===== config.mk =====
export PLATFORM = ihp-sg13g2
export DESIGN_NAME = adder_sum_accum
export DESIGN_NICKNAME = d
export VERILOG_FILES = /design/src/rtl/adder_sum_accum.sv
export SDC_FILE = /design/constraint.sdc
export NUM_CORES = 1
export LEC_CHECK = 0
export BUFFER_PORTS_ARGS = -buffer_cell sg13g2_buf_2
export CAP_MARGIN = 20
export CORE_MARGIN = 20
export CORE_UTILIZATION = 51
export CTS_CLUSTER_DIAMETER = 50
export DETAILED_ROUTE_END_ITERATION = 12
export GPL_ROUTABILITY_DRIVEN = 0
export PLACE_DENSITY = 0.75
export SLEW_MARGIN = 20
export SYNTH_ARGS = -nofsm -noshare
export SYNTH_HDL_FRONTEND = slang
export SYNTH_SLANG_ARGS = --single-unit

===== constraint.sdc =====
create_clock -name clk_i -period 2.1 [get_ports clk_i]
set_clock_uncertainty 0.05 [all_clocks]
set_input_delay 0.315 -clock clk_i [delete_from_list [all_inputs] [get_ports clk_i]]
set_output_delay 0.315 -clock clk_i [all_outputs]
set_load 0.02 [all_outputs]

===== src/rtl/adder_sum_accum.sv =====
// Block accumulator behind the ripple-carry adder: sums a programmable number of adder results per block.
// Optional macro ACC_SAT_EN makes the block total saturate on overflow instead of wrapping.
module adder_sum_accum #(
  parameter int WIDTH     = 8,
  parameter int ACC_WIDTH = 16,
  parameter int CNT_WIDTH = 4
) (
  input  logic                 clk_i,
  input  logic                 rst_i,
  input  logic                 sum_valid_i,
  output logic                 sum_ready_o,
  input  logic [WIDTH:0]       sum_i,
  input  logic [CNT_WIDTH-1:0] len_i,
  output logic                 acc_valid_o,
  input  logic                 acc_ready_i,
  output logic [ACC_WIDTH-1:0] acc_o,
  output logic                 acc_ovf_o,
  output logic [CNT_WIDTH:0]   beat_cnt_o
);

  typedef enum logic [1:0] {
    ST_IDLE,
    ST_ACCUM,
    ST_HOLD
  } state_e;

  state_e               state_q, state_d;
  logic [ACC_WIDTH-1:0] acc_q, acc_d;
  logic                 ovf_q, ovf_d;
  logic [CNT_WIDTH:0]   cnt_q, cnt_d;
  logic [CNT_WIDTH:0]   len_q, len_d;
  logic                 acc_valid_q, acc_valid_d;

  logic                 in_beat;
  logic                 out_beat;
  logic [ACC_WIDTH:0]   sum_ext;
  logic [ACC_WIDTH:0]   add_full;
  logic [ACC_WIDTH-1:0] acc_add;
  logic [CNT_WIDTH:0]   len_in;
  logic [CNT_WIDTH:0]   cnt_inc;

  // Ready depends only on the state register and reset, never on acc_ready_i.
  assign sum_ready_o = !rst_i && (state_q != ST_HOLD);
  assign in_beat     = sum_valid_i && sum_ready_o;
  assign out_beat    = acc_valid_q && acc_ready_i;

  assign sum_ext  = {{(ACC_WIDTH - WIDTH){1'b0}}, sum_i};
  assign add_full = {1'b0, acc_q} + sum_ext;
  assign cnt_inc  = cnt_q + 1'b1;

  // A zero length field encodes the maximum block length 2^CNT_WIDTH.
  assign len_in = (len_i == '0) ? {1'b1, {CNT_WIDTH{1'b0}}} : {1'b0, len_i};

`ifdef ACC_SAT_EN
  // Once saturated, any further nonzero sum carries out again, so the total stays pinned.
  assign acc_add = add_full[ACC_WIDTH] ? {ACC_WIDTH{1'b1}} : add_full[ACC_WIDTH-1:0];
`else
  assign acc_add = add_full[ACC_WIDTH-1:0];
`endif

  // NOTE: every signal gets its default before the case so no path leaves one unassigned (no latches).
  always_comb begin
    state_d     = state_q;
    acc_d       = acc_q;
    ovf_d       = ovf_q;
    cnt_d       = cnt_q;
    len_d       = len_q;
    acc_valid_d = acc_valid_q;

    unique case (state_q)
      ST_IDLE: begin
        if (in_beat) begin
          len_d = len_in;
          acc_d = sum_ext[ACC_WIDTH-1:0];
          ovf_d = 1'b0;
          cnt_d = {{CNT_WIDTH{1'b0}}, 1'b1};
          if (len_in == {{CNT_WIDTH{1'b0}}, 1'b1}) begin
            state_d     = ST_HOLD;
            acc_valid_d = 1'b1;
          end else begin
            state_d = ST_ACCUM;
          end
        end
      end

      ST_ACCUM: begin
        if (in_beat) begin
          acc_d = acc_add;
          ovf_d = ovf_q | add_full[ACC_WIDTH];
          cnt_d = cnt_inc;
          if (cnt_inc == len_q) begin
            state_d     = ST_HOLD;
            acc_valid_d = 1'b1;
          end
        end
      end

      ST_HOLD: begin
        if (out_beat) begin
          state_d     = ST_IDLE;
          acc_valid_d = 1'b0;
          cnt_d       = '0;
        end
      end

      default: begin
        state_d     = ST_IDLE;
        acc_valid_d = 1'b0;
      end
    endcase
  end

  // NOTE: non-blocking assignments so every flop samples the values from before the edge.
  always_ff @(posedge clk_i) begin
    if (rst_i) begin
      state_q     <= ST_IDLE;
      acc_q       <= '0;
      ovf_q       <= 1'b0;
      cnt_q       <= '0;
      len_q       <= '0;
      acc_valid_q <= 1'b0;
    end else begin
      state_q     <= state_d;
      acc_q       <= acc_d;
      ovf_q       <= ovf_d;
      cnt_q       <= cnt_d;
      len_q       <= len_d;
      acc_valid_q <= acc_valid_d;
    end
  end

  assign acc_valid_o = acc_valid_q;
  assign acc_o       = acc_q;
  assign acc_ovf_o   = ovf_q;
  assign beat_cnt_o  = cnt_q;

endmodule


==> metrics.yaml, run 1 <==
run_status:
  status: "finished clean"
critical_path:
  path_buf_inv: 1
  crit_path_max_incr_delay_ns: 0.26
  crit_chain: "or2_1, a221oi_1, o21ai_1, o21ai_1, nand2b_2, a21oi_2, buf_1, a21oi_1, nand2b_1"
  crit_path_end_kind: "flip-flop"
  critPathMaxFanout: 8
  crit_type: "flip-flop to flip-flop"
  path_delay_family: "compound AO/OA/AOI/OAI gates"
  cp.required_ns: 2.15
  start_kind: "flip-flop"
  cp_slowest_cell: "o21ai_1"
  arrival_ns: 1.77
  cpMostUsedCell: "o21ai_1"
timing:
  fin_setup_tns_ns: 0
  min_period_ns: 1.72
  hold_violations: 0
  max_freq_mhz: 581
  slew_headroom: 0.894
  finalSetupViolations: 0
  drv_fanout: 0
  slew_viol_final: 0
  rsz0062_at_grt: "false"
  tightest_slew_ns: 0.266
  fin_crit_sh: 0.819
layout:
  layout-area-overhead-vs-synth_pct: 20.8
  drive_above_1_share: 0.159
  finish.utilization: 0.658
  nFillCells: 363
  n_antenna_cell: 0
  nets: 357
clock_network:
  htreeDepth: 3
  cts_hold_buf: 0
  clock_latency_ns: 0.22
  path_clk_slew_ns: 0.04
  cts_tree: "done"
  cts_setup_buffers: 0
  cts_max_path_buffers: 2
  cts_root_buf: "buf_4"
  cts_made_buffers: 9
  cts_resized: 0
  clock_sinks: 30
placement:
  place_hpwl_um: 5690
  io_buffers: 40
global_route:
  grt_max_degree: 9
  overflow: 0
  antenna_found_initial: 0
  grt_pass1_vias: 1960
  grt_pass1_wl_um: 11700
  grt_use_total: 0.0666
die:
  rows: 21
  fp.dieH_um: 124
  ios: 41
  die_x_um: 124
  n_tap_cell: 0
  core-area_sq_mm: 0.00663
  dieArea_sq_mm: 0.0154
  start_util: 0.545
power:
  p_comb_frac: 0.137
  p_leak_nw: 159
  switching_share: 0.204
  fin_total_pwr_mw: 1.30
  p_per_area_mw_per_mm2: 298
  clockPowerShare: 0.228
  power.switching_uw: 266
  p_int_mw: 1.03
  irDropWorstVdd_mv: 3.14
  p_seq_frac: 0.635
synth:
  synth.distinct_cells: 31
  synthFlopType: "dfrbpq_1"
  synthesis.area_sq_mm: 0.00361
  ys_warn_count: 1
  synth_top_cell_area_share: 0.407
  ys_ff_latch: 30
  synth.most_common_cell: "nand2_1"
  synth_top_area_cell: "dfrbpq_1"
  yosys-top-cells-area: "dfrbpq_1 (41%), a21oi_1 (7.3%), nand2_1 (6.4%), nor2_1 (5.8%), xnor2_1 (4.4%)"
  synthCells: 255
  synth_commonest_cells: "nand2_1 (32), dfrbpq_1 (30), a21oi_1 (29), nor2_1 (29), o21ai_1 (14)"
  synth-seq-area-share: 0.407
  avgSynthCellArea_sq_um: 14.2
drt:
  avgViaCountPerCell: 5.71
  wl_metal2_um: 3940
  drtAntennaViolNets: 0
  metal4WireLength_um: 213
  dr_total_vias: 1942
  drt_wl_total_um: 7140
  dr.first_iter.drc_count: 117
  wire_per_inst_um: 21.0
  first_pass_iters: 4
  wl_metal3_um: 2990
  drc: 0
hold_path:
  hold_class: "primary input to flip-flop"
job:
  maxCapViolCount: 0
==> area by class of cell <==
class,instances,area [sq um],area share
Clock buffer,9,131,0.0300
Clock inverter,2,10.9,0.00250
Inverter,9,49.0,0.0112
Multi-Input combinational cell,209,2040,0.468
Sequential cell,30,1470,0.337
Tie cell,30,218,0.0499
Timing Repair Buffer,51,443,0.101
==> registers in the layout (all words and copies together) (netlist names) <==
signal       count
acc_o           16
beat_cnt_o       5
len_q            5
state_q          2
acc_ovf_o        1
acc_valid_o      1
==> power groups by stage <==
stage               Clock, mW  Sequential, mW  Combinational, mW
global route            0.328           0.827              0.200
finish                  0.297           0.825              0.178
CTS                     0.305           0.824              0.178
floorplan                   0           0.836              0.110
detailed placement          0           0.833              0.177
global placement            0           0.832              0.175
==> worst reg2reg max path, stage delays in order (launching register included) <==
cell and delay (ns):
dfrbpq_1 0.24, or2_1 0.13, a221oi_1 0.08, o21ai_1 0.26, o21ai_1 0.21, nand2b_2 0.17
a21oi_2 0.10, buf_1 0.17, a21oi_1 0.10, nand2b_1 0.09
==> metrics by stage <==
stage / area, sq um / setup WS, ns / instances / hold WS, ns
after floorplan: 3820 / 0.446 / 284 / 0.231
after global placement: 4220 / 0.309 / 329 / 0.240
after detailed placement: 4220 / 0.257 / 329 / 0.247
after CTS: 4360 / 0.402 / 340 / 0.203
after global routing: 4360 / 0.259 / 340 / 0.193
final: 4360 / 0.380 / 340 / 0.213
==> path summary, 6_finish.rpt <==
| kind | endpoint | startpoint | slack, ns | depth (start not counted) |
|---|---|---|---|---|
| max | acc_o[11] | acc_o[1] | 0.38 | 9 |
| min | acc_o[7] | rst_i | 0.21 | 2 |
| max reg2reg | acc_o[11] | acc_o[1] | 0.38 | 9 |
| min reg2reg | len_q[4] | len_q[4] | 0.26 | 2 |
==> cells by family (layout without fill, tap and decap cells) <==
group           after synthesis  after routing  share of synthesized area
other cells                   1             30                    0.00201
xor+xnor                     15             15                     0.0603
flops                        30             30                      0.407
compound gates               69             69                      0.196
mux                           2              2                     0.0106
buf+inv                      15             71                     0.0256
simple gates                123            123                      0.298
==> per-layer routing <==
metal,global-route usage,vias up,part of all wire
Metal1,-,1059,-
Metal2,0.178,851,0.55
Metal3,0.0987,32,0.42
Metal4,0,0,0.030
Metal5,0,-,0
==> placed cells by master, fill, tap and decap left out, types with 10 or more instances in the layout <==
master	instances
tiehi	30
dfrbpq_1	30
o21ai_1	14
buf_2	40
a21oi_1	29
nand2_1	32
nor2_1	29
inv_1	11
xnor2_1	11
a22oi_1	11
a21o_1	10
buf_1	11
Note: power is estimated with default switching activity, not from simulation.
==> run 2: changes to the inputs <==
--- a/config.mk
+++ b/config.mk
@@ -5,14 +5,15 @@
 export SDC_FILE = /design/constraint.sdc
 export NUM_CORES = 1
 export LEC_CHECK = 0
+export ABC_AREA = 1
 export BUFFER_PORTS_ARGS = -buffer_cell sg13g2_buf_2
 export CAP_MARGIN = 20
 export CORE_MARGIN = 20
-export CORE_UTILIZATION = 51
+export CORE_UTILIZATION = 50
 export CTS_CLUSTER_DIAMETER = 50
 export DETAILED_ROUTE_END_ITERATION = 12
 export GPL_ROUTABILITY_DRIVEN = 0
-export PLACE_DENSITY = 0.75
+export PLACE_DENSITY = 0.78
 export SLEW_MARGIN = 20
 export SYNTH_ARGS = -nofsm -noshare
 export SYNTH_HDL_FRONTEND = slang
==> constraint.sdc (replaced) <==
create_clock -name clk_i -period 1.45 [get_ports clk_i]
set_clock_uncertainty 0.05 [all_clocks]
set_input_delay 0.2175 -clock clk_i [delete_from_list [all_inputs] [get_ports clk_i]]
set_output_delay 0.2175 -clock clk_i [all_outputs]
set_load 0.02 [all_outputs]
==> metrics.yaml, run 2 <==
critical_path:
  cp.required_ns: 1.50  # -0.65 ns
  crit_type: "flip-flop to flip-flop"
  regToRegSetupSlack_ns: -0.17  # -0.55 ns
  crit_path_end_kind: "flip-flop"
  r2r_start: "acc_o[1]"
  setup.worst_path.start: "acc_o[1]"
  critPathMaxFanout: 4  # -4
  start_kind: "flip-flop"
  worst_r2r_path_depth: 17  # +8
  arrival_ns: 1.67  # -0.10 ns
timing:
  drv_fanout: 0  # unchanged
  fin_setup_tns_ns: -1.12  # -1.12 ns
  hold_violations: 0  # unchanged
  rsz0062_at_grt: "true"
  fin_crit_sh: 1.12  # +0.297
  slew_viol_final: 0  # unchanged
  worst_slack_ns: -0.168  # -0.548 ns
  finalSetupViolations: 11  # +11
  slew_headroom: 0.902  # +0.00844
  max_freq_mhz: 618  # +6.3%
  tightest_slew_ns: 0.245  # -0.0212 ns
  hold_ws_ns: 0.114  # -0.0992 ns
  min_period_ns: 1.62  # -0.102 ns
global_route:
  overflow: 0  # unchanged
  grt_use_total: 0.0671  # +0.000551
  antenna_found_initial: 0  # unchanged
  grt_pass1_vias: 1886  # -3.8%
  grt_pass1_wl_um: 10800  # -7.3%
  grt_max_degree: 9  # unchanged
die:
  dieArea_sq_mm: 0.0145  # -6.2%
  fp.dieH_um: 120  # -3.1%
  die_x_um: 120  # -3.1%
  rows: 20  # -4.8%
  start_util: 0.535  # -0.00997
  n_tap_cell: 0  # unchanged
  core-area_sq_mm: 0.00602  # -9.1%
  ios: 41  # unchanged
synth:
  ys_warn_count: 1  # unchanged
  synth-seq-area-share: 0.456  # +0.0493
  yosys-top-cells-area: "dfrbpq_1 (46%), a21oi_1 (9.3%), nand2_1 (7.9%), o21ai_1 (5.6%), inv_1 (5.4%)"
  synth.distinct_cells: 24  # -23%
  synthFlopType: "dfrbpq_1"
  synth_top_cell_area_share: 0.456  # +0.0493
  synth_top_area_cell: "dfrbpq_1"
  avgSynthCellArea_sq_um: 14.0  # -1.1%
  synth.most_common_cell: "nand2_1"
  synthCells: 230  # -9.8%
  synth_commonest_cells: "nand2_1 (35), a21oi_1 (33), inv_1 (32)"
  synthesis.area_sq_mm: 0.00322  # -11%
  ys_ff_latch: 30  # unchanged
power:
  p_seq_frac: 0.620  # -0.015
  p_comb_frac: 0.138  # about the same
  power.switching_uw: 388  # +46%
  p_per_area_mw_per_mm2: 439  # +47%
  irDropWorstVdd_mv: 3.78  # +20%
  clockPowerShare: 0.242  # +0.014
  p_leak_nw: 125  # -21%
  p_int_mw: 1.54  # +49%
  switching_share: 0.202  # -0.00264
drt:
  drtAntennaViolNets: 0  # unchanged
  avgViaCountPerCell: 5.05  # -12%
  drt_wl_total_um: 6610  # -7.4%
  first_pass_iters: 4  # unchanged
  dr_total_vias: 1829  # -5.8%
  drc: 0  # unchanged
  wire_per_inst_um: 18.3  # -13%
  dr.first_iter.drc_count: 69  # -41%
clock_network:
  cts_tree: "done"
  cts_hold_buf: 0  # unchanged
  clock_sinks: 30  # unchanged
  cts_made_buffers: 9  # unchanged
  cts_max_path_buffers: 2  # unchanged
  htreeDepth: 3  # unchanged
  path_clk_slew_ns: 0.04  # about the same
  clock_latency_ns: 0.22  # about the same
  cts_root_buf: "buf_4"
placement:
  place_hpwl_um: 5060  # -11%
  io_buffers: 40  # unchanged
  post-place-ws_ns: -0.257  # -0.514 ns
layout:
  finish.utilization: 0.727  # +0.0689
  nets: 376  # +5.3%
  n_antenna_cell: 0  # unchanged
  drive_above_1_share: 0.215  # +0.0566
  layout-area-overhead-vs-synth_pct: 35.9
  mostFrequentLayoutCells: "buf_1 (50), buf_2 (45), nand2_1 (34), inv_1 (33), a21oi_1 (31)"
  final_common_cell: "buf_1"
  nFillCells: 298  # -18%
  largest_reg_flops: 16  # unchanged
job:
  maxCapViolCount: 0  # unchanged
run_status:
  status: "finished, violations left"
  violations: "setup timing"
hold_path:
  hp-start: "len_i[2]"
  holdPathStages: 3  # +1
  hold_class: "primary input to flip-flop"
[run 2: cell types whose count changed after synthesis, moves of 7 or more]
cell      previous run  this run
inv_1                9        32
nor2_1              29        18
nand2_2              0        10
a21o_1              10         1
and2_1               8         1
nand2b_1             8         1
[run 2: critical path: stages, from the launching register on]
cell,delay [ns]
dfrbpq_2,0.21
nor2_2,0.04
o21ai_1,0.13
nand2_2,0.07
nand2_2,0.04
nand2_2,0.05
nand2_2,0.04
nand3_1,0.09
nand2_2,0.05
nand2_2,0.06
nand2_2,0.04
nand2_2,0.06
nand2_2,0.04
nand4_1,0.08
buf_2,0.11
nor4_2,0.17
a21oi_1,0.11
nor2_1,0.06
[run 2: cell type report]
class                   count  area [sq um]  share of cell area
multi-input cells         163          1570               0.359
flip-flops and latches     30          1480               0.337
repair buffers             93           773               0.177
tie cells                  30           218              0.0497
inverters                  32           176              0.0402
clock buffers              12           152              0.0348
clock inverters             2          10.9             0.00249
[run 2: layer usage]
layer | wire (um) | vias to the layer above | global-route usage
Metal5 | 0 | - | 0
Metal3 | 2630 | 36 | 0.100
Metal2 | 3830 | 780 | 0.178
Metal1 | - | 1013 | -
Metal4 | 152 | 0 | 0
[run 2: repair_timing]
action | in CTS | in global routing
gates cloned | 0 | 0
setup buffers | 11 | 5
gates resized for setup | 3 | 9
pin swaps | 6 | 9
endpoints found under the setup margin | 8 | 13
[run 2: cell families after synthesis]
family                 Yosys count  synth area share
other                            1           0.00225
XOR/XNOR                        17            0.0766
buffers and inverters           36            0.0631
AO/OA/AOI/OAI                   60             0.175
flip-flops                      30             0.456
AND/OR/NAND/NOR                 86             0.227
[run 2: stage by stage]
stage                     instances  area [sq um]  power, mW
after global routing            362          4380       2.02
final                           362          4380       1.92
after detailed placement        337          4080       1.45
after global placement          337          4080       1.44
after CTS                       362          4330       1.93
after floorplan                 259          3440       1.35
[run 2: power groups by stage]
stage	Sequential [mW]	Clock, mW	Combinational [mW]
detailed placement	1.21	0	0.246
CTS	1.19	0.478	0.255
floorplan	1.22	0	0.139
global route	1.20	0.521	0.298
global placement	1.20	0	0.240
finish	1.19	0.465	0.266
[run 2: path summary, 6_finish.rpt]
check | endpoint
worst min-delay path | len_q[2]
worst max register to register | acc_o[15]
worst min register to register | acc_ovf_o
worst max-delay path | acc_o[15]
==> run 3: changes to the inputs <==
--- a/config.mk
+++ b/config.mk
@@ -9,11 +9,12 @@
 export BUFFER_PORTS_ARGS = -buffer_cell sg13g2_buf_2
 export CAP_MARGIN = 20
 export CORE_MARGIN = 20
-export CORE_UTILIZATION = 50
+export CORE_UTILIZATION = 51
+export CTS_BUF_LIST = sg13g2_buf_4 sg13g2_buf_8
 export CTS_CLUSTER_DIAMETER = 50
 export DETAILED_ROUTE_END_ITERATION = 12
 export GPL_ROUTABILITY_DRIVEN = 0
-export PLACE_DENSITY = 0.78
+export PLACE_DENSITY = 0.79
 export SLEW_MARGIN = 20
 export SYNTH_ARGS = -nofsm -noshare
 export SYNTH_HDL_FRONTEND = slang
==> metrics.yaml, run 3 (synthesis gave the netlist of run 2 again) <==
critical_path:
  regToRegSetupSlack_ns: -0.21  # -0.04 ns
  arrival_ns: 1.71  # +0.04 ns
  critPathMaxFanout: 3  # -1
  path_delay_family: "buffers and inverters"
  crit_type: "flip-flop to flip-flop"
  start_kind: "flip-flop"
  cpMostUsedCell: "buf_1"
  crit_cells: 19  # +2
  crit_path_max_incr_delay_ns: 0.20  # about the same
  path_buf_inv: 12  # +11
  cp_slowest_cell: "dfrbpq_2"
  endpoint: "acc_o[3]"
  setup.worst_path.start: "acc_o[1]"
  crit_path_end_kind: "flip-flop"
  worst_r2r_path_depth: 19  # +2
  cp.required_ns: 1.50  # about the same
  crit_chain: "nor2_2, o21ai_1, nand2_2, nand2_2, buf_1, buf_1, buf_1, buf_1, buf_1, buf_1, buf_1, buf_1, buf_1, buf_1, buf_1, buf_2, a21oi_2, o21ai_1, a21oi_1"
  r2r_start: "acc_o[1]"
  reg2reg_to: "acc_o[3]"
timing:
  min_period_ns: 1.66  # +0.0380 ns
  tightest_slew_ns: 0.243  # -0.00130 ns
  rsz0062_at_grt: "true"
  worst_slack_ns: -0.206  # -0.0380 ns
  fin_crit_sh: 1.14  # +0.0262
  max_freq_mhz: 604  # -2.3%
  drv_fanout: 0  # unchanged
  slew_viol_final: 0  # unchanged
  finalSetupViolations: 12  # +1
  hold_ws_ns: 0.111  # -0.00224 ns
  hold_violations: 0  # unchanged
  slew_headroom: 0.903  # about the same
clock_network:
  cts_root_buf: "buf_4"
  cts_made_buffers: 9  # unchanged
  clock_sinks: 30  # unchanged
  htreeDepth: 3  # unchanged
  cts_tree: "done"
  path_clk_slew_ns: 0.04  # about the same
  clock_latency_ns: 0.22  # about the same
  cts_max_path_buffers: 2  # unchanged
die:
  dieArea_sq_mm: 0.0143  # -1.3%
  rows: 20  # unchanged
  fp.dieH_um: 119  # -0.66%
  die_x_um: 119  # -0.66%
  core-area_sq_mm: 0.00599  # -0.60%
  n_tap_cell: 0  # unchanged
  ios: 41  # unchanged
  start_util: 0.538  # +0.00324
drt:
  metal4WireLength_um: 298  # +96%
  wire_per_inst_um: 18.8  # +2.7%
  drt_wl_total_um: 7200  # +9.0%
  drc: 0  # unchanged
  first_pass_iters: 4  # unchanged
  drtAntennaViolNets: 0  # unchanged
  avgViaCountPerCell: 4.98  # -1.4%
  dr.first_iter.drc_count: 75  # +8.7%
  wl_metal2_um: 4170  # +8.9%
  wl_metal3_um: 2720  # +3.3%
  dr_total_vias: 1913  # +4.6%
global_route:
  grt_pass1_wl_um: 11400  # +5.1%
  antenna_found_initial: 0  # unchanged
  grt_max_degree: 9  # unchanged
  overflow: 0  # unchanged
  grt_use_total: 0.0728  # +0.00570
  grt_pass1_vias: 1865  # -1.1%
layout:
  layout-area-overhead-vs-synth_pct: 41.9
  nets: 396  # +5.3%
  final_common_cell: "buf_1"
  mostFrequentLayoutCells: "buf_1 (65), buf_2 (45), inv_1 (38), nand2_1 (31), a21oi_1 (31)"
  multiInputGateArea_sq_mm: 0.00159  # +1.2%
  nFillCells: 276  # -7.4%
  seqCellArea_sq_mm: 0.00148  # unchanged
  drive_above_1_share: 0.219  # +0.00328
  n_antenna_cell: 0  # unchanged
  final_cells: 384  # +6.1%
  largest_reg_flops: 16  # unchanged
hold_path:
  hold_class: "primary input to flip-flop"
job:
  maxCapViolCount: 0  # unchanged
run_status:
  status: "finished, violations left"
  violations: "setup timing"
power:
  p_leak_nw: 116  # -7.5%
  irDropWorstVdd_mv: 5.51  # +46%
  switching_share: 0.209  # +0.00726
  p_int_mw: 1.53  # -0.25%
  p_seq_frac: 0.616  # -0.004
  power.switching_uw: 405  # +4.3%
  p_per_area_mw_per_mm2: 424  # -3.6%
  clockPowerShare: 0.237  # -0.005
  p_comb_frac: 0.147  # +0.009
placement:
  dp.cells: 340  # +0.89%
  place_hpwl_um: 5160  # +1.9%
  io_buffers: 40  # unchanged
run 3: changes by cell type in the layout (fill, tap and decap cells not counted), moves of 3 or more:
cell / before / now
buf_1: 50 / 65
inv_1: 33 / 38
nand2_1: 34 / 31
nand2_2: 11 / 14
run 3: final cells by class:
cell class,count,area share
repair buffers,113,0.206
clock inverters,7,0.00834
multi-input cells,163,0.348
tie cells,30,0.0476
clock buffers,9,0.0286
flip-flops and latches,30,0.323
inverters,32,0.0385
run 3: through the flow:
stage | setup TNS (ns) | util | setup slack, ns | power [mW] | cell area, sq um
floorplan | -0.833 | - | -0.212 | 1.35 | 3440
global placement | -1.06 | 0.686 | -0.233 | 1.45 | 4110
detailed placement | -1.53 | 0.686 | -0.286 | 1.45 | 4110
CTS | -0.780 | 0.742 | -0.138 | 1.92 | 4440
global route | -3.11 | 0.763 | -0.333 | 2.02 | 4570
finish | -1.45 | 0.763 | -0.206 | 1.94 | 4570
run 3: how the worst min path moves through the flow:
stage                     startpoint  cells past startpoint  slack (ns)        end
after floorplan             len_q[1]                      2        0.23   len_q[1]
after global placement     acc_ovf_o                      2        0.23  acc_ovf_o
after detailed placement   acc_ovf_o                      2        0.24  acc_ovf_o
after CTS                   len_i[2]                      3        0.11   len_q[2]
after global routing        len_i[2]                      3        0.09   len_q[2]
final                       len_i[2]                      3        0.11   len_q[2]
run 3: routing by layer:
| layer | vias up | share of wire | GRT usage |
|---|---|---|---|
| Metal1 | 1048 | - | - |
| Metal2 | 809 | 0.58 | 0.210 |
| Metal3 | 54 | 0.38 | 0.0967 |
| Metal4 | 2 | 0.041 | 0 |
| Metal5 | - | 0.0025 | 0 |
run 3: worst reg2reg max path, stage by stage, from the launching register on:
cell and delay, ns:
dfrbpq_2 0.20, nor2_2 0.04, o21ai_1 0.14, nand2_2 0.07
nand2_2 0.05, buf_1 0.07, buf_1 0.06, buf_1 0.07
buf_1 0.08, buf_1 0.08, buf_1 0.07, buf_1 0.06
buf_1 0.06, buf_1 0.06, buf_1 0.06, buf_1 0.06
buf_2 0.08, a21oi_2 0.06, o21ai_1 0.05, a21oi_1 0.07
run 3: what timing repair did:
item                                    in CTS  in global routing
setup buffers                               21                 13
pin swaps                                    6                  4
gates resized for setup                      3                 16
endpoints found under the setup margin       9                 13
hold buffers                                 0                  0
run 3: power groups by stage:
stage | registers [mW] | clock network, mW | logic [mW]
floorplan | 1.22 | 0 | 0.139
finish | 1.19 | 0.459 | 0.285
global placement | 1.20 | 0 | 0.243
CTS | 1.19 | 0.469 | 0.260
global route | 1.19 | 0.502 | 0.319
detailed placement | 1.20 | 0 | 0.249
